**src/rtl/id_scoreboard_stage.sv**
```systemverilog
// Instruction decode stage with a per-register pending-write counter scoreboard for RAW stalls.
// Optional ID_WB_BYPASS_EN lets a source whose last pending write retires this cycle issue using wb_data_i.
module id_decoder #(
  parameter int XLEN = 32,
  parameter int AW   = 5
) (
  input  logic [31:0]     instr,
  output logic [AW-1:0]   rd,
  output logic [AW-1:0]   rs1,
  output logic [AW-1:0]   rs2,
  output logic [XLEN-1:0] imm,
  output logic            invalid
);
  always_comb begin
    invalid = 1'b0;
    rd      = instr[7 +: AW];
    rs1     = instr[15 +: AW];
    rs2     = instr[20 +: AW];
    imm     = '0;
    case (instr[6:0])
      7'b0110111, 7'b0010111: imm = XLEN'($signed({instr[31:12], 12'b0}));
      7'b1101111: imm = XLEN'($signed({instr[31], instr[19:12], instr[20], instr[30:21], 1'b0}));
      7'b1100111, 7'b0000011, 7'b0010011, 7'b0001111, 7'b1110011:
        imm = XLEN'($signed(instr[31:20]));
      7'b1100011: begin
        rd  = '0;
        imm = XLEN'($signed({instr[31], instr[7], instr[30:25], instr[11:8], 1'b0}));
      end
      7'b0100011: begin
        rd  = '0;
        imm = XLEN'($signed({instr[31:25], instr[11:7]}));
      end
      7'b0110011: imm = '0;
      default: begin
        invalid = 1'b1;
        rd      = '0;
      end
    endcase
  end
endmodule

module id_pend_ctr #(
  parameter int PEND_W = 2
) (
  input  logic              clk,
  input  logic              rstn_i,
  input  logic              inc,
  input  logic              wb_hit,
  input  logic              sq_rel,
  output logic [PEND_W-1:0] pend,
  output logic [PEND_W-1:0] pend_nxt
);
  logic [PEND_W+1:0] up, dec;

  // Decrements floor at zero; saturation is prevented by the issue check.
  always_comb begin
    dec = {{PEND_W{1'b0}}, 2'(wb_hit && pend != '0) + 2'(sq_rel)};
    up  = {2'b00, pend} + {{(PEND_W+1){1'b0}}, inc};
    pend_nxt = (up >= dec) ? PEND_W'(up - dec) : '0;
  end

  always_ff @(posedge clk or negedge rstn_i)
    if (!rstn_i) pend <= '0;
    else         pend <= pend_nxt;
endmodule

module id_scoreboard_stage #(
  parameter int XLEN   = 32,
  parameter int NREGS  = 32,
  parameter int PEND_W = 2,
  localparam int AW    = $clog2(NREGS)
) (
  input  logic            clk,
  input  logic            rstn_i,
  input  logic            flush_i,
  output logic [AW-1:0]   rs1a_o,
  output logic [AW-1:0]   rs2a_o,
  input  logic [XLEN-1:0] rs1d_i,
  input  logic [XLEN-1:0] rs2d_i,
  input  logic            valid_i,
  input  logic [31:0]     instr_i,
  input  logic [XLEN-1:0] pc_i,
  output logic            ack_o,
  input  logic            ack_i,
  output logic            valid_o,
  output logic [31:0]     instr_o,
  output logic [XLEN-1:0] pc_o,
  output logic [XLEN-1:0] rs1_o,
  output logic [XLEN-1:0] rs2_o,
  output logic [XLEN-1:0] imm_o,
  input  logic            wb_valid_i,
  input  logic [AW-1:0]   wb_rd_i,
  input  logic [XLEN-1:0] wb_data_i,
  output logic            illegal_o,
  output logic            busy_o
);
  localparam logic [PEND_W-1:0] PMAX = '1;

  logic [AW-1:0]     d_rd, d_rs1, d_rs2, rd_q;
  logic [XLEN-1:0]   d_imm, op1, op2;
  logic              d_inv, slot_free, issue, squash, rs1_ok, rs2_ok, rd_ok, busy_n;
  logic [PEND_W-1:0] pend     [NREGS];
  logic [PEND_W-1:0] pend_nxt [NREGS];

  id_decoder #(.XLEN(XLEN), .AW(AW)) u_dec (
    .instr(instr_i), .rd(d_rd), .rs1(d_rs1), .rs2(d_rs2), .imm(d_imm), .invalid(d_inv)
  );

  assign rs1a_o = d_rs1;
  assign rs2a_o = d_rs2;

  genvar r;
  generate
    for (r = 0; r < NREGS; r++) begin : g_ctr
      if (r == 0) begin : g_zero
        assign pend[r]     = '0;
        assign pend_nxt[r] = '0;
      end else begin : g_live
        id_pend_ctr #(.PEND_W(PEND_W)) u_ctr (
          .clk(clk), .rstn_i(rstn_i),
          .inc(issue && d_rd == AW'(r)),
          .wb_hit(wb_valid_i && wb_rd_i == AW'(r)),
          .sq_rel(squash && rd_q == AW'(r)),
          .pend(pend[r]), .pend_nxt(pend_nxt[r])
        );
      end
    end
  endgenerate

`ifdef ID_WB_BYPASS_EN
  logic byp1, byp2;
  always_comb begin
    byp1 = pend[d_rs1] == PEND_W'(1) && wb_valid_i && wb_rd_i == d_rs1 && d_rs1 != '0;
    byp2 = pend[d_rs2] == PEND_W'(1) && wb_valid_i && wb_rd_i == d_rs2 && d_rs2 != '0;
    rs1_ok = pend[d_rs1] == '0 || byp1;
    rs2_ok = pend[d_rs2] == '0 || byp2;
    op1 = byp1 ? wb_data_i : rs1d_i;
    op2 = byp2 ? wb_data_i : rs2d_i;
  end
`else
  logic unused_wb;
  assign unused_wb = ^wb_data_i;
  always_comb begin
    rs1_ok = pend[d_rs1] == '0;
    rs2_ok = pend[d_rs2] == '0;
    op1 = rs1d_i;
    op2 = rs2d_i;
  end
`endif

  always_comb begin
    slot_free = !valid_o || ack_i;
    rd_ok     = d_rd == '0 || pend[d_rd] != PMAX;
    issue     = slot_free && valid_i && !d_inv && !flush_i && rs1_ok && rs2_ok && rd_ok;
    squash    = flush_i && valid_o && !ack_i;
    busy_n    = 1'b0;
    for (int i = 0; i < NREGS; i++) busy_n = busy_n | (pend_nxt[i] != '0);
  end

  assign ack_o = issue;

  always_ff @(posedge clk or negedge rstn_i) begin
    if (!rstn_i) begin
      valid_o   <= 1'b0;
      instr_o   <= '0;
      pc_o      <= '0;
      rs1_o     <= '0;
      rs2_o     <= '0;
      imm_o     <= '0;
      rd_q      <= '0;
      illegal_o <= 1'b0;
      busy_o    <= 1'b0;
    end else begin
      busy_o <= busy_n;
      if (flush_i)                             illegal_o <= 1'b0;
      else if (valid_i && d_inv && slot_free)  illegal_o <= 1'b1;
      if (flush_i) valid_o <= 1'b0;
      else if (issue) begin
        valid_o <= 1'b1;
        instr_o <= instr_i;
        pc_o    <= pc_i;
        rs1_o   <= op1;
        rs2_o   <= op2;
        imm_o   <= d_imm;
        rd_q    <= d_rd;
      end else if (ack_i) valid_o <= 1'b0;
    end
  end
endmodule

```
**config.mk**
```make
export PLATFORM = ihp-sg13g2
export DESIGN_NAME = id_scoreboard_stage
export DESIGN_NICKNAME = d
export VERILOG_FILES = /design/src/rtl/id_scoreboard_stage.sv
export SDC_FILE = /design/constraint.sdc
export NUM_CORES = 1
export LEC_CHECK = 0
export ABC_AREA = 1
export BUFFER_PORTS_ARGS = -buffer_cell sg13g2_buf_2
export CAP_MARGIN = 20
export CORE_MARGIN = 30
export CORE_UTILIZATION = 35
export CTS_BUF_LIST = sg13g2_buf_8
export DETAILED_ROUTE_END_ITERATION = 10
export PLACE_DENSITY_LB_ADDON = 0.08
export SLEW_MARGIN = 20
export SYNTH_ARGS = -nofsm -noshare
export SYNTH_HDL_FRONTEND = slang
export SYNTH_HIERARCHICAL = 1
export SYNTH_SLANG_ARGS = --single-unit
```
**constraint.sdc**
```tcl
create_clock -name clk -period 3.8 [get_ports clk]
set_clock_uncertainty 0.05 [all_clocks]
set_input_delay 0.57 -clock clk [delete_from_list [all_inputs] [get_ports clk]]
set_output_delay 0.57 -clock clk [all_outputs]
set_load 0.02 [all_outputs]
```
**ihp-sg13g2_excerpts/config.mk**
```make
# Some lines of ihp-sg13g2/config.mk
# A value set with ?= is a default, which the design's own settings replace.
export DONT_USE_CELLS += \
sg13g2_lgcp_1 \
sg13g2_sighold \
sg13g2_slgcp_1 \
sg13g2_dfrbp_2
export CORE_MARGIN ?= 17.5
export PLACE_DENSITY ?= 0.65
export MIN_ROUTING_LAYER    ?= Metal2
export MAX_ROUTING_LAYER    ?= Metal5
```
**ihp-sg13g2_excerpts/tech.lef**
```lef
# Some lines of ihp-sg13g2/lef/sg13g2_tech.lef
LAYER Metal1
  TYPE ROUTING ;
  DIRECTION HORIZONTAL ;
  PITCH 0.42 ;
  WIDTH 0.16 ;
END Metal1
LAYER Metal2
  TYPE ROUTING ;
  DIRECTION VERTICAL ;
  PITCH 0.48 ;
  WIDTH 0.20 ;
END Metal2
LAYER Metal3
  TYPE ROUTING ;
  DIRECTION HORIZONTAL ;
  PITCH 0.42 ;
  WIDTH 0.20 ;
END Metal3
LAYER Metal4
  TYPE ROUTING ;
  DIRECTION VERTICAL ;
  PITCH 0.48 ;
  WIDTH 0.20 ;
END Metal4
LAYER Metal5
  TYPE ROUTING ;
  DIRECTION HORIZONTAL ;
  PITCH 0.42 ;
  WIDTH 0.20 ;
END Metal5
# Some lines of ihp-sg13g2/lef/sg13g2_stdcell.lef
SITE CoreSite
  CLASS CORE ;
  SIZE 0.48 BY 3.78 ;
END CoreSite
```
**ihp-sg13g2_excerpts/setRC.tcl**
```tcl
# Some lines of ihp-sg13g2/setRC.tcl
# kohm/um and pF/um, for estimates until the routed wires are extracted.
set_layer_rc -layer Metal2 -resistance 2.53519E-03 -capacitance 1.69121E-04
set_layer_rc -layer Metal3 -resistance 1.54329E-03 -capacitance 1.82832E-04
set_layer_rc -layer Metal4 -resistance 6.31424E-04 -capacitance 1.66454E-04
set_layer_rc -layer Metal5 -resistance 6.84051E-04 -capacitance 8.57431E-05
set_wire_rc -signal -resistance 2.07259E-03 -capacitance 1.73072E-04
set_wire_rc -clock -resistance 2.48603E-03 -capacitance 1.44812E-04
```
**ihp-sg13g2_excerpts/cells.lib**
```liberty
/* Parts of the Liberty data used for synthesis and timing (excerpt, values as in the source).
   Cells: for some kinds of gate, the type with the most instances after synthesis of run 1. It also
   covers part of the worst setup path after layout of run 1. Delay tables are given for some arcs
   of that path, cut to the rows and columns near its slews and loads. Other cells, attributes and
   tables are omitted. */
/* ihp-sg13g2/lib/sg13g2_stdcell_typ_1p20V_25C.lib */
library (sg13g2_stdcell_typ_1p20V_25C) {
  delay_model : table_lookup;
  capacitive_load_unit (1,pf);
  leakage_power_unit : "1pW";
  time_unit : "1ns";
  voltage_unit : "1V";
  input_threshold_pct_fall : 50;
  input_threshold_pct_rise : 50;
  nom_temperature : 25;
  nom_voltage : 1.2;
  output_threshold_pct_fall : 50;
  output_threshold_pct_rise : 50;
  slew_lower_threshold_pct_fall : 20;
  slew_lower_threshold_pct_rise : 20;
  slew_upper_threshold_pct_fall : 80;
  slew_upper_threshold_pct_rise : 80;
  operating_conditions (sg13g2_stdcell_typ_1p20V_25C) {
    process : 1;
    temperature : 25;
    voltage : 1.2;
  }
  lu_table_template (TIMING_DELAY_7x7ds1) {
    variable_1 : input_net_transition;
    variable_2 : total_output_net_capacitance;
  }
  cell (sg13g2_a21oi_2) {
    area : 14.5152;
    pin (Y) {
      direction : "output";
      function : "!((A1*A2)+B1)";
      max_capacitance : 0.6;
      timing () {
        related_pin : "A1";
        timing_sense : negative_unate;
        timing_type : combinational;
        cell_rise (TIMING_DELAY_7x7ds1) {
          index_1 ("0.0186, 0.0966");
          index_2 ("0.001, 0.0468");
          values ( \
            "0.0426892, 0.17852", \
            "0.0672979, 0.210893" \
          );
        }
      }
    }
    pin (A1) {
      direction : "input";
      capacitance : 0.00581304;
    }
    pin (A2) {
      direction : "input";
      capacitance : 0.00608028;
    }
    pin (B1) {
      direction : "input";
      capacitance : 0.00564011;
    }
  }
  cell (sg13g2_buf_1) {
    area : 7.2576;
    pin (X) {
      direction : "output";
      function : "A";
      max_capacitance : 0.3;
      timing () {
        related_pin : "A";
        timing_sense : positive_unate;
        timing_type : combinational;
        cell_fall (TIMING_DELAY_7x7ds1) {
          index_1 ("0.0186, 0.0966");
          index_2 ("0.001, 0.0234");
          values ( \
            "0.0526983, 0.107891", \
            "0.0854813, 0.142136" \
          );
        }
      }
    }
    pin (A) {
      direction : "input";
      capacitance : 0.00226339;
    }
  }
  cell (sg13g2_dfrbpq_1) {
    area : 48.9888;
    cell_leakage_power : 510.516;
    pin (Q) {
      direction : "output";
      function : "IQ";
      max_capacitance : 0.3;
    }
    pin (CLK) {
      direction : "input";
      capacitance : 0.00276968;
    }
    pin (D) {
      direction : "input";
      capacitance : 0.00141962;
    }
    pin (RESET_B) {
      direction : "input";
      capacitance : 0.00508666;
    }
    ff (IQ,IQN) {
      clear : "RESET_B'";
      clocked_on : "CLK";
      next_state : "D";
    }
  }
  cell (sg13g2_inv_1) {
    area : 5.4432;
    cell_leakage_power : 63.0032;
    pin (Y) {
      direction : "output";
      function : "!(A)";
      max_capacitance : 0.3;
    }
    pin (A) {
      direction : "input";
      capacitance : 0.00286745;
    }
  }
  cell (sg13g2_nand2_2) {
    area : 10.8864;
    cell_leakage_power : 160.595;
    pin (Y) {
      direction : "output";
      function : "!(A*B)";
      max_capacitance : 0.6;
    }
    pin (A) {
      direction : "input";
      capacitance : 0.00559162;
    }
    pin (B) {
      direction : "input";
      capacitance : 0.00571313;
    }
  }
  cell (sg13g2_nand4_1) {
    area : 10.8864;
    pin (Y) {
      direction : "output";
      function : "!(A*B*C*D)";
      max_capacitance : 0.3;
      timing () {
        related_pin : "A";
        timing_sense : negative_unate;
        timing_type : combinational;
        cell_fall (TIMING_DELAY_7x7ds1) {
          index_1 ("0.0186, 0.0966, 0.174");
          index_2 ("0.001, 0.0234");
          values ( \
            "0.0571422, 0.23621", \
            "0.0832838, 0.269501", \
            "0.101703, 0.302745" \
          );
        }
      }
    }
    pin (A) {
      direction : "input";
      capacitance : 0.00287103;
    }
    pin (B) {
      direction : "input";
      capacitance : 0.00301034;
    }
    pin (C) {
      direction : "input";
      capacitance : 0.00302907;
    }
    pin (D) {
      direction : "input";
      capacitance : 0.00299934;
    }
  }
  cell (sg13g2_nor2_1) {
    area : 7.2576;
    cell_leakage_power : 82.9235;
    pin (Y) {
      direction : "output";
      function : "!(A+B)";
      max_capacitance : 0.3;
    }
    pin (A) {
      direction : "input";
      capacitance : 0.00304068;
    }
    pin (B) {
      direction : "input";
      capacitance : 0.00291906;
    }
  }
  cell (sg13g2_nor2b_2) {
    area : 12.7008;
    pin (Y) {
      direction : "output";
      function : "!(A+!B_N)";
      max_capacitance : 0.6;
      timing () {
        related_pin : "A";
        timing_sense : negative_unate;
        timing_type : combinational;
        cell_fall (TIMING_DELAY_7x7ds1) {
          index_1 ("0.0966, 0.174");
          index_2 ("0.001, 0.0468");
          values ( \
            "0.0392955, 0.122412", \
            "0.0494213, 0.157155" \
          );
        }
      }
    }
    pin (A) {
      direction : "input";
      capacitance : 0.00567165;
    }
    pin (B_N) {
      direction : "input";
      capacitance : 0.00268047;
    }
  }
}
```
# Yosys cells after proc, flatten, opt, wreduce, memory -nomap -nowiden
# Index checks and enable logic that the tools add are counted.
# classes
addsub	93
magnitude_cmp	34
n_eq_ne	105
muxes	48
bitwise	34
reduce_logical	211
# ops
cell	count
equality test 5 bit (second input constant)	48
one-hot mux 32 bit (5 select lines)	1
logical AND 1 bit	134
nonzero test 2 bit	63
equality test 5 x 4 -> 1 bit (second input constant)	24
adder 2 x 1 -> 3 bit	31
>= comparator 3 x 2 -> 1 bit	31
2-to-1 mux 2 bit	37
adder 1 x 1 -> 2 bit	31
subtractor 2 bit	31
equality test 5 x 3 -> 1 bit (second input constant)	12
binary-select mux 2 bit (select 5 bit)	3
equality test 5 x 2 -> 1 bit (second input constant)	6
bitwise OR 1 bit	30
equality test 7 bit (second input constant)	4
equality test 7 x 6 -> 1 bit (second input constant)	3
>= comparator 6 bit (second input constant)	3
NOT 5 -> 6 bit	3
equality test 5 x 1 -> 1 bit (second input constant)	3
equality test 7 x 5 -> 1 bit (second input constant)	2
OR reduction 11 bit	1
OR reduction 9 bit	1
equality test 7 x 2 -> 1 bit (second input constant)	1
equality test 7 x 4 -> 1 bit (second input constant)	1
12 further kinds	21
# word_totals
reg_bits	230
out_inout_bits	174

# Depth between registers and ports, before layout
# Gate-level depths: netlist of run 1.
# depth
depth_word	45
ltp_mapped	36
ltp_nobuf	32

# By module
# The synthesis of run 1 kept the hierarchy.
# modules_own_cells
module	n_inst	cells_each	area_each_um2	seq_area_each_um2
id_scoreboard_stage	1	1225	17917.0	8230.1
id_pend_ctr	31	31	373.8	98.0
id_decoder	1	123	1059.6	0.0

# Worst setup path before layout of run 1
# Ideal clock, no wire load.
# synth_timing
path_type	in2reg
start	input port instr_i[1]
end	register busy_o
setup_ns	0.124
t_arrival_ns	3.221
t_required_ns	3.626
setup_slack_ns	0.405
path_stages	33
path_buffers	4
cell_sequence	nand2_2 -> nor3_1 -> nand3_1 -> inv_1 -> nor2_2 -> inv_4 -> nor3_2 -> nor2b_1 -> buf_16 -> nor2_2 -> buf_8 -> nand2_1 -> nand2_1 -> nor2_2 -> nor2_1 -> nor2_1 -> nand2_1 -> nand3_1 -> nand2_1 -> nor2_2 -> nand3_1 -> buf_4 -> buf_4 -> nor3_1 -> nand2_2 -> xnor2_1 -> nand2_1 -> nand2_2 -> nor2_1 -> nor2_2 -> nor4_1 -> nand4_1 -> or4_1
# synth_rtl
item	line_no	rtl
start: declaration	81	input logic [31:0] instr_i,
end signal: assignment	174	busy_o <= busy_n;
end: declaration	95	output logic busy_o

# Cells and area after synthesis of run 1, for the excerpt's cell types
# synth_cells_by_type
cell	count	total_area_um2
inv_1	372	2024.9
nand2_2	313	3407.4
nor2_1	240	1741.8
dfrbpq_1	230	11267.4
buf_1	22	159.7
nand4_1	9	98.0
nor2b_2	3	38.1
types not in the excerpt (25)	1120	11826.0
all cells	2309	30563.3

# Slew, load and delay along the final worst setup path of run 1
# With extracted wires. A load is pins plus wire; the timer also models wire resistance, so a delay can differ from the table's value at that load.
# layout_path_start
path_type	in2reg
input_arrival_ns	0.5700
# layout_arcs
cell	pins	edge_in_out	input_wire_delay_ns	in_slew_ns	fanout	load_cap_pF	cell_delay_ns	out_arrival_ns
buf_2	A -> X	rise -> rise	0.0002	0.0005	4	0.0312	0.0932	0.6634
inv_4	A -> Y	rise -> fall	0.0006	0.0724	1	0.0071	0.0322	0.6962
nand2_2	B -> Y	fall -> rise	0.0000	0.0206	1	0.0076	0.0348	0.7310
nor2_2	B -> Y	rise -> fall	0.0000	0.0283	3	0.0130	0.0383	0.7693
inv_1	A -> Y	fall -> rise	0.0001	0.0352	1	0.0037	0.0329	0.8023
nand2_1	B -> Y	rise -> fall	0.0000	0.0258	1	0.0045	0.0521	0.8544
nand2_1	B -> Y	fall -> rise	0.0000	0.0400	2	0.0130	0.0702	0.9247
nand2_2	A -> Y	rise -> fall	0.0002	0.0668	2	0.0095	0.0617	0.9866
nor3_2	A -> Y	fall -> rise	0.0001	0.0469	4	0.0216	0.1712	1.1580
nor2b_2	A -> Y	rise -> fall	0.0002	0.1642	1	0.0113	0.0715	1.2296
buf_8	A -> X	fall -> fall	0.0002	0.0489	5	0.0423	0.0917	1.3214
buf_4	A -> X	fall -> fall	0.0008	0.0312	7	0.0424	0.0968	1.4190
(+15 left out)	n/a	n/a	n/a	n/a	n/a	n/a	n/a	n/a
buf_2	A -> X	rise -> rise	0.0002	0.1285	2	0.0130	0.1222	2.6332
nand2_2	A -> Y	rise -> fall	0.0001	0.0409	3	0.0168	0.0705	2.7039
xnor2_1	B -> Y	fall -> fall	0.0001	0.0763	2	0.0068	0.1199	2.8238
buf_1	A -> X	fall -> fall	0.0000	0.0724	1	0.0085	0.0940	2.9179
a21oi_2	A1 -> Y	fall -> rise	0.0001	0.0364	2	0.0112	0.0789	2.9969
inv_1	A -> Y	rise -> fall	0.0001	0.0738	1	0.0057	0.0488	3.0457
nand2_2	B -> Y	fall -> rise	0.0000	0.0331	1	0.0064	0.0373	3.0830
nor2_2	B -> Y	rise -> fall	0.0000	0.0290	2	0.0149	0.0411	3.1241
nor4_2	B -> Y	fall -> rise	0.0004	0.0439	1	0.0045	0.1356	3.2601
buf_2	A -> X	rise -> rise	0.0000	0.1083	1	0.0308	0.1430	3.4032
nand4_1	A -> Y	rise -> fall	0.0013	0.0736	1	0.0039	0.0994	3.5038
or4_1	A -> X	fall -> fall	0.0000	0.0864	1	0.0016	0.2116	3.7154
# layout_capture
t_arrival_ns	3.7154
t_required_ns	3.9494
setup_slack_ns	0.2340

==> reports/metrics.yaml, run 1 <==
routing:
  drc: 0
  drt_iter0_drc: 674
  drt_first_pass_iters: 4
  ant_nets: 0
  via_per_inst: 5.497
  dr_total_vias: 16002
  wl_per_cell_um: 29.02
  routed_wl_mm: 84.48
yosys:
  synthSimpleGateAreaFrac_pct: 36.10
  syn_avg_cell_area_sq_um: 13.24
  ys_ff_latch: 230
  synth-xor-area-share_pct: 5.889
  ys_seq_area_share_pct: 36.87
  synth.area.top_cells: "dfrbpq_1 (37%), nand2_2 (11%), nand2_1 (7.2%), inv_1 (6.6%), o21ai_1 (6.1%)"
  synth_comb_area_leader: "simple AND/OR/NAND/NOR gates"
  syn-instance-count: 2309
  synth_top_area_cell: "dfrbpq_1"
  synth_nets: 2480
  synth_compound_area_share_pct: 8.601
  yosysUniqueCellTypes: 32
  synth_area_sq_um: 30560
  synth.mux.area_fraction_pct: 0
  synth_top_area_share_pct: 36.87
  ys_warn_count: 35
finish:
  fin_cells: 2911
  final_area_sq_um: 35610
  diodes: 0
  nFillCells: 5714
  final_layout_size_suffix_gt1_share_pct: 31.98
  syn_to_final_growth_pct: 16.53
  utilization_pct: 40.92
  layout.nets: 3080
timing:
  min_period_over_period_pct: 93.84
  fin_crit_ns: 3.566
  max_freq_mhz: 280.4
  finalSetupViolations: 0
  slew_violations: 0
  fin_hold_ws_ns: 0.2374
  tightest_slew_ns: 0.5161
  hold_viol: 0
  slew_headroom_pct: 79.42
  drv_fanout: 0
critical_path:
  path_class: "in2reg"
  crit_top_cell: "nand2_1"
  crit_path_start_kind: "input pin"
  end_kind: "register"
  crit_path_top_delay_cell: "or4_1"
  cp.arrival_ns: 3.72
  worst_ep_required_time_ns: 3.95
  critPathMaxStageDelay_ns: 0.21
  worstPathMaxFanout: 7
clock_tree:
  clock_sinks: 230
  clk_pin_slew_worst_paths_ns: 0.04
  htreeDepth: 3
  clock_path_buffers: 3
  clock_latency_ns: 0.31
  cts-root-buf: "buf_8"
  cts_tree: "built"
  ctsHoldBuffers: 0
  cts_buffers: 38
outcome:
  status: "finished, final reports clean"
pwr:
  peakVddDrop_uv: 8482
  p_per_area_nw_per_um2: 168.6
  leakage_nw: 3354
  total_power_mw: 6.004
global_route:
  antenna_found_initial: 0
  grt_max_degree: 9
  grt_pass1_wl_mm: 122.0
  grt_overflow: 0
  grt_pass1_vias: 16382
  track_usage_pct: 8.495
run:
  max_cap_viol_count: 0
floorplanning:
  initial_core_util_pct: 35.12
  dieArea_sq_um: 126400
  num_io_pins: 345
  num_rows: 78
  core_sq_um: 87040
  die_y_um: 355.5
  nWellTaps: 0
  die_x_um: 355.5
hold_path:
  hp-class: "reg2reg"
placement:
  portBuffers: 312
  placed_cells: 2866
  dp_hpwl_mm: 71.24
  gp_congestion: 0.6157
  detailed_place.area_sq_um: 34380
cell usage after synthesis:
library cell,n
or4_1,1
nor2b_2,3
nor4_1,17
o21ai_1,206
xnor2_1,93
buf_4,8
nand2_1,304
nand2_2,313
inv_4,5
nor3_2,33
nor2_2,113
a21oi_1,74
nand3b_1,1
dfrbpq_1,230
nor3_1,56
xor2_1,31
buf_16,17
inv_8,2
a22oi_1,7
buf_1,22
or2_1,1
buf_8,25
inv_2,5
a21o_1,1
nand2b_1,9
and2_1,3
buf_2,5
inv_1,372
nand3_1,84
nor2b_1,19
nand4_1,9
nor2_1,240
power by group:
| part | switching, mW | internal [mW] | total [mW] |
|---|---|---|---|
| Sequential | 0.106 | 3.63 | 3.73 |
| Combinational | 0.490 | 0.312 | 0.803 |
| Clock | 0.667 | 0.797 | 1.47 |
| Total | 1.26 | 4.74 | 6.00 |
logic make-up after synthesis:
kind of cell | count (synthesis)
xor gates and xnor gates | 124
AOI/OAI and AO/OA | 288
buffers and inverters | 461
DFF | 230
and+or+nand+nor | 1206
layer usage:
| layer | share of wire (%) | global-route usage, % | wire (um) | vias to the layer above |
|---|---|---|---|---|
| Metal1 | - | - | - | 8501 |
| Metal2 | 47 | 18.41 | 39610 | 7230 |
| Metal3 | 51 | 15.65 | 43180 | 269 |
| Metal4 | 1.9 | 0.08989 | 1614 | 2 |
| Metal5 | 0.079 | 0.02685 | 67 | - |
state kept, by name (all words and copies together) (netlist names):
signal,flops
busy_o,1
g_ctr.g_live.u_ctr/pend,62
illegal_o,1
imm_o,32
instr_o,32
pc_o,32
rd_q,5
rs1_o,32
rs2_o,32
valid_o,1
worst max-delay path: cells and delay by family:
family,cells,cell delay (ns)
xor gates and xnor gates,1,0.12
buffers and inverters,12,1.03
and+or+nand+nor,25,1.90
AOI/OAI and AO/OA,1,0.08
layout by cell type, fill, tap and decap left out, types with 2 or more instances in the layout:
master,synthesis,layout
inv_1,372,371
buf_2,5,366
nand2_2,313,313
nand2_1,304,304
buf_1,22,255
nor2_1,240,238
dfrbpq_1,230,230
o21ai_1,206,206
nor2_2,113,115
xnor2_1,93,93
nand3_1,84,84
a21oi_1,74,68
buf_8,25,51
nor3_2,33,46
nor3_1,56,43
xor2_1,31,31
nor2b_1,19,16
nand4_1,9,9
nand2b_1,9,9
nor4_1,17,9
nor4_2,0,8
a22oi_1,7,7
inv_2,5,7
nor2b_2,3,6
a21oi_2,0,6
inv_4,5,5
buf_4,8,5
and2_1,3,3
inv_8,2,2
layout make-up:
class                           instances  area [sq um]  area share [%]
Multi-Input combinational cell       1618         15690           44.07
Clock inverter                          1         7.258         0.02038
Clock buffer                           41         967.1           2.715
Inverter                              384          2154           6.047
Timing Repair Buffer                  637          5525           15.51
Sequential cell                       230         11270           31.64
what timing repair did:
| action | CTS | global route |
|---|---|---|
| setup buffers | 0 | 3 |
| endpoints found under the setup margin | 0 | 1 |
| resized for setup | 0 | 38 |
| hold endpoints to repair | 0 | 0 |
stage by stage:
step / setup TNS (ns) / setup WS [ns]
3_5_place_dp: -0.2528 / -0.2528
3_3_place_gp: -0.2020 / -0.2020
5_1_grt: -0.02159 / -0.02159
6_report: 0 / 0.2340
2_1_floorplan: 0 / 0.4049
4_1_cts: 0 / 0.09461
path summary, 6_finish.rpt:
| kind | start | end | slack, ns | cells past startpoint |
|---|---|---|---|---|
| min | imm_o[8]$_DFFE_PN0P_ | imm_o[8]$_DFFE_PN0P_ | 0.24 | 2 |
| max | instr_i[3] | busy_o$_DFF_PN0_ | 0.23 | 39 |
| min in group asynchronous | rstn_i | imm_o[19]$_DFFE_PN0P_ | 0.73 | 2 |
| max in group asynchronous | rstn_i | rs1_o[2]$_DFFE_PN0P_ | 2.16 | 5 |
| max reg2reg | g_ctr[22].g_live.u_ctr/pend[0]$_DFF_PN0_ | busy_o$_DFF_PN0_ | 0.97 | 25 |
| min reg2reg | imm_o[8]$_DFFE_PN0P_ | imm_o[8]$_DFFE_PN0P_ | 0.24 | 2 |
Power figures use the tool's default switching activity.
==> run 2: changes to the inputs <==
--- a/config.mk
+++ b/config.mk
@@ -9,7 +9,7 @@
 export BUFFER_PORTS_ARGS = -buffer_cell sg13g2_buf_2
 export CAP_MARGIN = 20
 export CORE_MARGIN = 30
-export CORE_UTILIZATION = 35
+export CORE_UTILIZATION = 31
 export CTS_BUF_LIST = sg13g2_buf_8
 export DETAILED_ROUTE_END_ITERATION = 10
 export PLACE_DENSITY_LB_ADDON = 0.08
==> run 2 against run 1 <==
  * Fmax is 1.8% lower
  * Flip-flop and latch count stayed put
  * Clock power hardly changed
  * Largest cell class unchanged
==> reports/metrics.yaml, run 2 (same netlist as run 1, synthesis figures left out) <==
finish:
  final_layout_size_suffix_gt1_share_pct: 33.38  # +1.4 points
  nFillCells: 6634  # +16%
  final_area_sq_um: 36160  # +1.5%
  diodes: 0  # unchanged
  final_common_cell: "inv_1"
  fin_cells: 2939  # +0.96%
  layout.nets: 3104  # +0.78%
  top_register: "g_ctr.g_live.u_ctr/pend"
  syn_to_final_growth_pct: 18.30
  largest_reg_flops: 62  # unchanged
  layout_common_cells: "inv_1 (374), buf_2 (363), nand2_2 (328)"
routing:
  drt_iter0_drc: 700  # +3.9%
  ant_nets: 0  # unchanged
  wl_per_cell_um: 29.39  # +1.3%
  wl_metal4_mm: 2.223  # +38%
  drc: 0  # unchanged
  dr_total_vias: 16061  # +0.37%
  drt_first_pass_iters: 4  # unchanged
  drt-metal2-wl_mm: 41.53  # +4.8%
  wl_metal3_mm: 42.63  # -1.3%
  via_per_inst: 5.465  # -0.59%
  routed_wl_mm: 86.38  # +2.3%
placement:
  detailed_place.area_sq_um: 34550  # +0.52%
  gp_congestion: 0.6057  # -1.6%
  placed_cells: 2885  # +0.66%
  dp_hpwl_mm: 72.42  # +1.7%
  portBuffers: 312  # unchanged
floorplanning:
  nWellTaps: 0  # unchanged
  core_sq_um: 98340  # +13%
  die_x_um: 374.0  # +5.2%
  num_rows: 83  # +6.4%
  die_y_um: 374.0  # +5.2%
  dieArea_sq_um: 139900  # +11%
  initial_core_util_pct: 31.08  # -4.0 points
  num_io_pins: 345  # unchanged
critical_path:
  crit_top_cell: "nand2_2"
  crit_path_start_kind: "input pin"
  worst_ep_required_time_ns: 3.94  # about the same
  critPathMaxStageDelay_ns: 0.21  # about the same
  cp.arrival_ns: 3.77  # +0.05 ns
  worstPathMaxFanout: 8  # +1
  crit_path_top_delay_cell: "or4_1"
  path_class: "in2reg"
  end_kind: "register"
pwr:
  leakage_nw: 4018  # +20%
  peakVddDrop_uv: 2829  # -67%
  p_per_area_nw_per_um2: 166.7  # -1.1%
  total_power_mw: 6.028  # +0.40%
clock_tree:
  ctsHoldBuffers: 0  # unchanged
  clock_latency_ns: 0.31  # about the same
  cts-root-buf: "buf_8"
  cts_buffers: 39  # +2.6%
  htreeDepth: 3  # unchanged
  cts_tree: "built"
  clock_path_buffers: 3  # unchanged
  clock_sinks: 230  # unchanged
  clk_pin_slew_worst_paths_ns: 0.03  # about the same
global_route:
  antenna_found_initial: 1  # +1
  grt_pass1_vias: 16312  # -0.43%
  grt_max_degree: 9  # unchanged
  grt_pass1_wl_mm: 122.4  # +0.34%
  track_usage_pct: 7.802  # -0.69 points
  grt_overflow: 0  # unchanged
timing:
  slew_violations: 0  # unchanged
  hold_viol: 0  # unchanged
  setup_tns_ns: 0  # unchanged
  tightest_slew_ns: 0.4681  # -0.04801 ns
  max_freq_mhz: 275.5  # -1.8%
  fin_crit_ns: 3.630  # +0.06441 ns
  drv_fanout: 0  # unchanged
  fin_hold_ws_ns: 0.2374  # -0.000008000 ns
  min_period_over_period_pct: 95.54  # +1.7 points
  finalSetupViolations: 0  # unchanged
  slew_headroom_pct: 81.33  # +1.9 points
run:
  max_cap_viol_count: 0  # unchanged
outcome:
  status: "finished, final reports clean"
hold_path:
  hp-class: "reg2reg"
==> run 2: cell types whose count changed in the layout (fill, tap and decap cells not counted), sizes merged <==
| cell | previous run | this run |
|---|---|---|
| inv | 385 | 390 |
| buf | 678 | 701 |
==> run 2: through the flow <==
| stage | util (%) | setup slack (ns) |
|---|---|---|
| 2_1_floorplan | - | 0.4049 |
| 3_3_place_gp | 35.14 | -0.4554 |
| 3_5_place_dp | 35.14 | -0.5146 |
| 4_1_cts | 36.19 | 0.001171 |
| 5_1_grt | 36.77 | -0.03800 |
| 6_report | 36.77 | 0.1696 |
==> run 2: timing repair <==
item,CTS,global route
endpoints found under the setup margin,1,1
setup buffers,0,9
pin swaps,0,38
resized for setup,5,86
==> run 2: final timing paths <==
path | startpoint | endpoint | slack [ns] | cells after the start
min in group asynchronous | rstn_i | imm_o[30]$_DFFE_PN0P_ | 0.65 | 2
worst max register to register | g_ctr[16].g_live.u_ctr/pend[0]$_DFF_PN0_ | busy_o$_DFF_PN0_ | 0.87 | 26
worst max-delay path | instr_i[0] | busy_o$_DFF_PN0_ | 0.17 | 39
worst min-delay path | pc_o[27]$_DFFE_PN0P_ | pc_o[27]$_DFFE_PN0P_ | 0.24 | 2
max in group asynchronous | rstn_i | rs1_o[28]$_DFFE_PN0P_ | 2.24 | 5
worst min register to register | pc_o[27]$_DFFE_PN0P_ | pc_o[27]$_DFFE_PN0P_ | 0.24 | 2
==> run 2: final cells by class <==
cell class | count | area [sq um] | share of cell area (%)
Multi-Input combinational cell | 1618 | 15860 | 43.87
Clock buffer | 41 | 967.1 | 2.675
Inverter | 384 | 2161 | 5.977
Sequential cell | 230 | 11270 | 31.16
Clock inverter | 6 | 38.10 | 0.1054
Timing Repair Buffer | 660 | 5862 | 16.21
==> run 2: power breakdown <==
group          internal, mW  total, mW  switching, mW
Clock                 0.802       1.48          0.676
Combinational         0.319      0.813          0.493
Sequential             3.63       3.73          0.105
Total                  4.75       6.03           1.27
==> run 2: layer usage <==
layer | track usage (%) | part of all wire [%] | up-vias
Metal4 | 0.2665 | 2.6 | 2
Metal5 | 0 | 0.0046 | -
Metal1 | - | - | 8540
Metal3 | 13.93 | 49 | 282
Metal2 | 17.31 | 48 | 7237
==> run 2: critical path, delay by kind of cell <==
family	cells	cell delay [ns]
buffers and inverters	11	0.99
and+or+nand+nor	26	1.99
xor gates and xnor gates	1	0.12
AOI/OAI and AO/OA	1	0.09
==> run 3: changes to the inputs <==
--- a/config.mk
+++ b/config.mk
@@ -12,9 +12,8 @@
 export CORE_UTILIZATION = 31
 export CTS_BUF_LIST = sg13g2_buf_8
 export DETAILED_ROUTE_END_ITERATION = 10
-export PLACE_DENSITY_LB_ADDON = 0.08
+export PLACE_DENSITY_LB_ADDON = 0.15
 export SLEW_MARGIN = 20
 export SYNTH_ARGS = -nofsm -noshare
 export SYNTH_HDL_FRONTEND = slang
-export SYNTH_HIERARCHICAL = 1
 export SYNTH_SLANG_ARGS = --single-unit
==> constraint.sdc (replaced) <==
create_clock -name clk -period 3.66 [get_ports clk]
set_clock_uncertainty 0.05 [all_clocks]
set_input_delay 0.549 -clock clk [delete_from_list [all_inputs] [get_ports clk]]
set_output_delay 0.549 -clock clk [all_outputs]
set_load 0.02 [all_outputs]
==> run 3 against run 2 <==
  * Core utilization down 0.14 points
  * Routed wire length down 12%
  * Sequential share of layout area up 8.0 points
  * Area after synthesis down 20%
  * Hold slack worse by 0.00081 ns
  * Die area down 17%
  * Critical path depth down 8
  * Flip-flop and latch count unchanged
  * Worst setup slack better by 0.13 ns
  * Critical path type unchanged
  * Critical endpoint unchanged
  * Highest routed layer unchanged
==> reports/metrics.yaml, run 3 <==
yosys:
  syn_avg_cell_area_sq_um: 14.33  # +8.3%
  yosys-top-cells-count: "nand2_1 (301), dfrbpq_1 (230), inv_1 (204), nor2_1 (202), nand3_1 (118)"
  ys.flop_type: "dfrbpq_1"
  synth_top_area_cell: "dfrbpq_1"
  ys_warn_count: 1  # -97%
  yosysUniqueCellTypes: 35  # +9.4%
  synth_area_sq_um: 24540  # -20%
  synth_most_common_cell: "nand2_1"
  synth_top_area_share_pct: 45.92  # +9.1 points
  ys_seq_area_share_pct: 45.92  # +9.1 points
  synth.area.top_cells: "dfrbpq_1 (46%), nand2_1 (8.9%), mux2_1 (7.4%), nor2_1 (6.0%), inv_1 (4.5%)"
  syn-instance-count: 1712  # -26%
  ys_ff_latch: 230  # unchanged
  synth_nets: 1883  # -24%
finish:
  final_layout_size_suffix_gt1_share_pct: 19.92  # -13 points
  top_register: "g_ctr.g_live.u_ctr.pend"
  largest_reg_flops: 62  # unchanged
  layout_common_cells: "buf_2 (323), nand2_1 (301), dfrbpq_1 (230)"
  syn_to_final_growth_pct: 17.24
  diodes: 0  # unchanged
  layout.nets: 2306  # -26%
  final_common_cell: "buf_2"
timing:
  tightest_slew_ns: 0.3982  # -0.06990 ns
  fin_hold_ws_ns: 0.2366  # -0.0008060 ns
  finalSetupViolations: 0  # unchanged
  rsz0062_at_grt: "no"
  setup_tns_ns: 0  # unchanged
  fin_crit_ns: 3.362
  slew_headroom_pct: 84.12  # +2.8 points
  drv_fanout: 0  # unchanged
  min_period_over_period_pct: 91.86
  hold_viol: 0  # unchanged
  slew_violations: 0  # unchanged
  max_freq_mhz: 297.4
floorplanning:
  dieArea_sq_um: 116500  # -17%
  initial_core_util_pct: 31.24  # +0.16 points
  die_x_um: 341.3  # -8.7%
  num_rows: 74  # -11%
  core_sq_um: 78550  # -20%
  num_io_pins: 345  # unchanged
  nWellTaps: 0  # unchanged
  die_y_um: 341.3  # -8.7%
global_route:
  grt_max_degree: 9  # unchanged
  grt_pass1_vias: 13443  # -18%
  grt_pass1_wl_mm: 107.6  # -12%
  grt_overflow: 0  # unchanged
  track_usage_pct: 8.332  # +0.53 points
  antenna_found_initial: 0  # -1
routing:
  routed_wl_mm: 76.20  # -12%
  drc: 0  # unchanged
  wl_per_cell_um: 35.63  # +21%
  dr_total_vias: 13053  # -19%
  drt_iter0_drc: 637  # -9.0%
  via_per_inst: 6.102  # +12%
  ant_nets: 0  # unchanged
  drt_first_pass_iters: 5  # +1
critical_path:
  reg2reg_slack_ns: 0.80  # -0.07 ns
  cp.arrival_ns: 3.49  # -0.28 ns
  crit_path_top_delay_cell: "nand3_1"
  crit_top_cell: "nand2_1"
  path_class: "in2reg"
  critPathMaxStageDelay_ns: 0.27  # +0.06 ns
  end_kind: "register"
  worstPathMaxFanout: 8  # unchanged
  worst_ep_required_time_ns: 3.79  # -0.15 ns
  crit_path_start_kind: "input pin"
placement:
  gp_congestion: 0.6102  # +0.74%
  dp_hpwl_mm: 64.07  # -12%
  portBuffers: 312  # unchanged
clock_tree:
  clock_latency_ns: 0.31  # about the same
  cts_tree: "built"
  cts_setup_buffers: 0  # unchanged
  ctsHoldBuffers: 0  # unchanged
  clock_sinks: 230  # unchanged
  clk_pin_slew_worst_paths_ns: 0.03  # about the same
  clock_path_buffers: 3  # unchanged
  cts_buffers: 39  # unchanged
  ctsResizeCount: 0  # -5
  cts-root-buf: "buf_8"
  htreeDepth: 3  # unchanged
pwr:
  sw_frac_of_total_pct: 23.33  # +2.2 points
  leakage_nw: 3237  # -19%
  peakVddDrop_uv: 5217  # +84%
  comb_power_share_pct: 17.0  # +3.5 points
  pwr-share-seq_pct: 59.9  # -2.0 points
  p_int_mw: 5.036  # +6.0%
  p_clk_share_pct: 23.1  # -1.5 points
  power_switching_mw: 1.534  # +20%
  p_per_area_nw_per_um2: 228.5  # +37%
hold_path:
  hp-class: "reg2reg"
run:
  max_cap_viol_count: 0  # unchanged
outcome:
  status: "finished, final reports clean"
## run 3: final timing paths
kind,start,to,cells past startpoint
max,instr_i[3],busy_o$_DFF_PN0_,31
min,instr_o[1]$_DFFE_PN0P_,instr_o[1]$_DFFE_PN0P_,1
max reg2reg,g_ctr[20].g_live.u_ctr.pend[0]$_DFF_PN0_,busy_o$_DFF_PN0_,23
min reg2reg,instr_o[1]$_DFFE_PN0P_,instr_o[1]$_DFFE_PN0P_,1
max in group asynchronous,rstn_i,pc_o[19]$_DFFE_PN0P_,5
min in group asynchronous,rstn_i,busy_o$_DFF_PN0_,1
## run 3: layout make-up
type                    instances  area (sq um)
fillers                      5132         49780
multi-input cells            1208         11420
flip-flops and latches        230         11270
repair buffers                448          3941
inverters                     208          1147
clock buffers                  41         967.1
clock inverters                 4         25.40
## run 3: power groups by stage
| stage | Sequential, mW | Clock [mW] | Combinational, mW |
|---|---|---|---|
| after global placement | 3.97 | 0 | 1.11 |
| final | 3.94 | 1.52 | 1.12 |
| after detailed placement | 3.97 | 0 | 1.11 |
| after CTS | 3.94 | 1.55 | 1.12 |
| after floorplan | 4.03 | 0 | 0.513 |
| after global routing | 3.96 | 1.65 | 1.23 |
## run 3: cells by family after synthesis
kind of cell           synth area share, %
AND/OR/NAND/NOR                      28.60
buffers and inverters                7.543
flip-flops                           45.92
AO/OA/AOI/OAI                        8.768
multiplexers                         7.395
XOR/XNOR                             1.775
## run 3: metal layers
layer | track usage, % | vias to the layer above | wire length, um
Metal1 | - | 6571 | -
Metal2 | 17.98 | 6154 | 34940
Metal3 | 15.15 | 325 | 38500
Metal4 | 0.4577 | 3 | 2720
Metal5 | 0 | - | 34
## run 3: worst max-delay path: cells and delay by family
kind / cells / cell delay [ns]
simple gates: 23 / 2.09
compound gates: 1 / 0.14
buf+inv: 7 / 0.72
## run 3: per-stage QoR
stage | power (mW) | instance area (sq um) | utilization (%) | cells | worst slack (ns)
2_1_floorplan | 4.546 | 24540 | - | 1712 | 0.7796
3_3_place_gp | 5.081 | 27770 | 35.36 | 2094 | 0.03362
3_5_place_dp | 5.086 | 27770 | 35.36 | 2094 | 0.003127
4_1_cts | 6.610 | 28770 | 36.62 | 2139 | 0.3438
5_1_grt | 6.839 | 28770 | 36.62 | 2139 | 0.01628
6_report | 6.574 | 28770 | 36.62 | 2139 | 0.2978
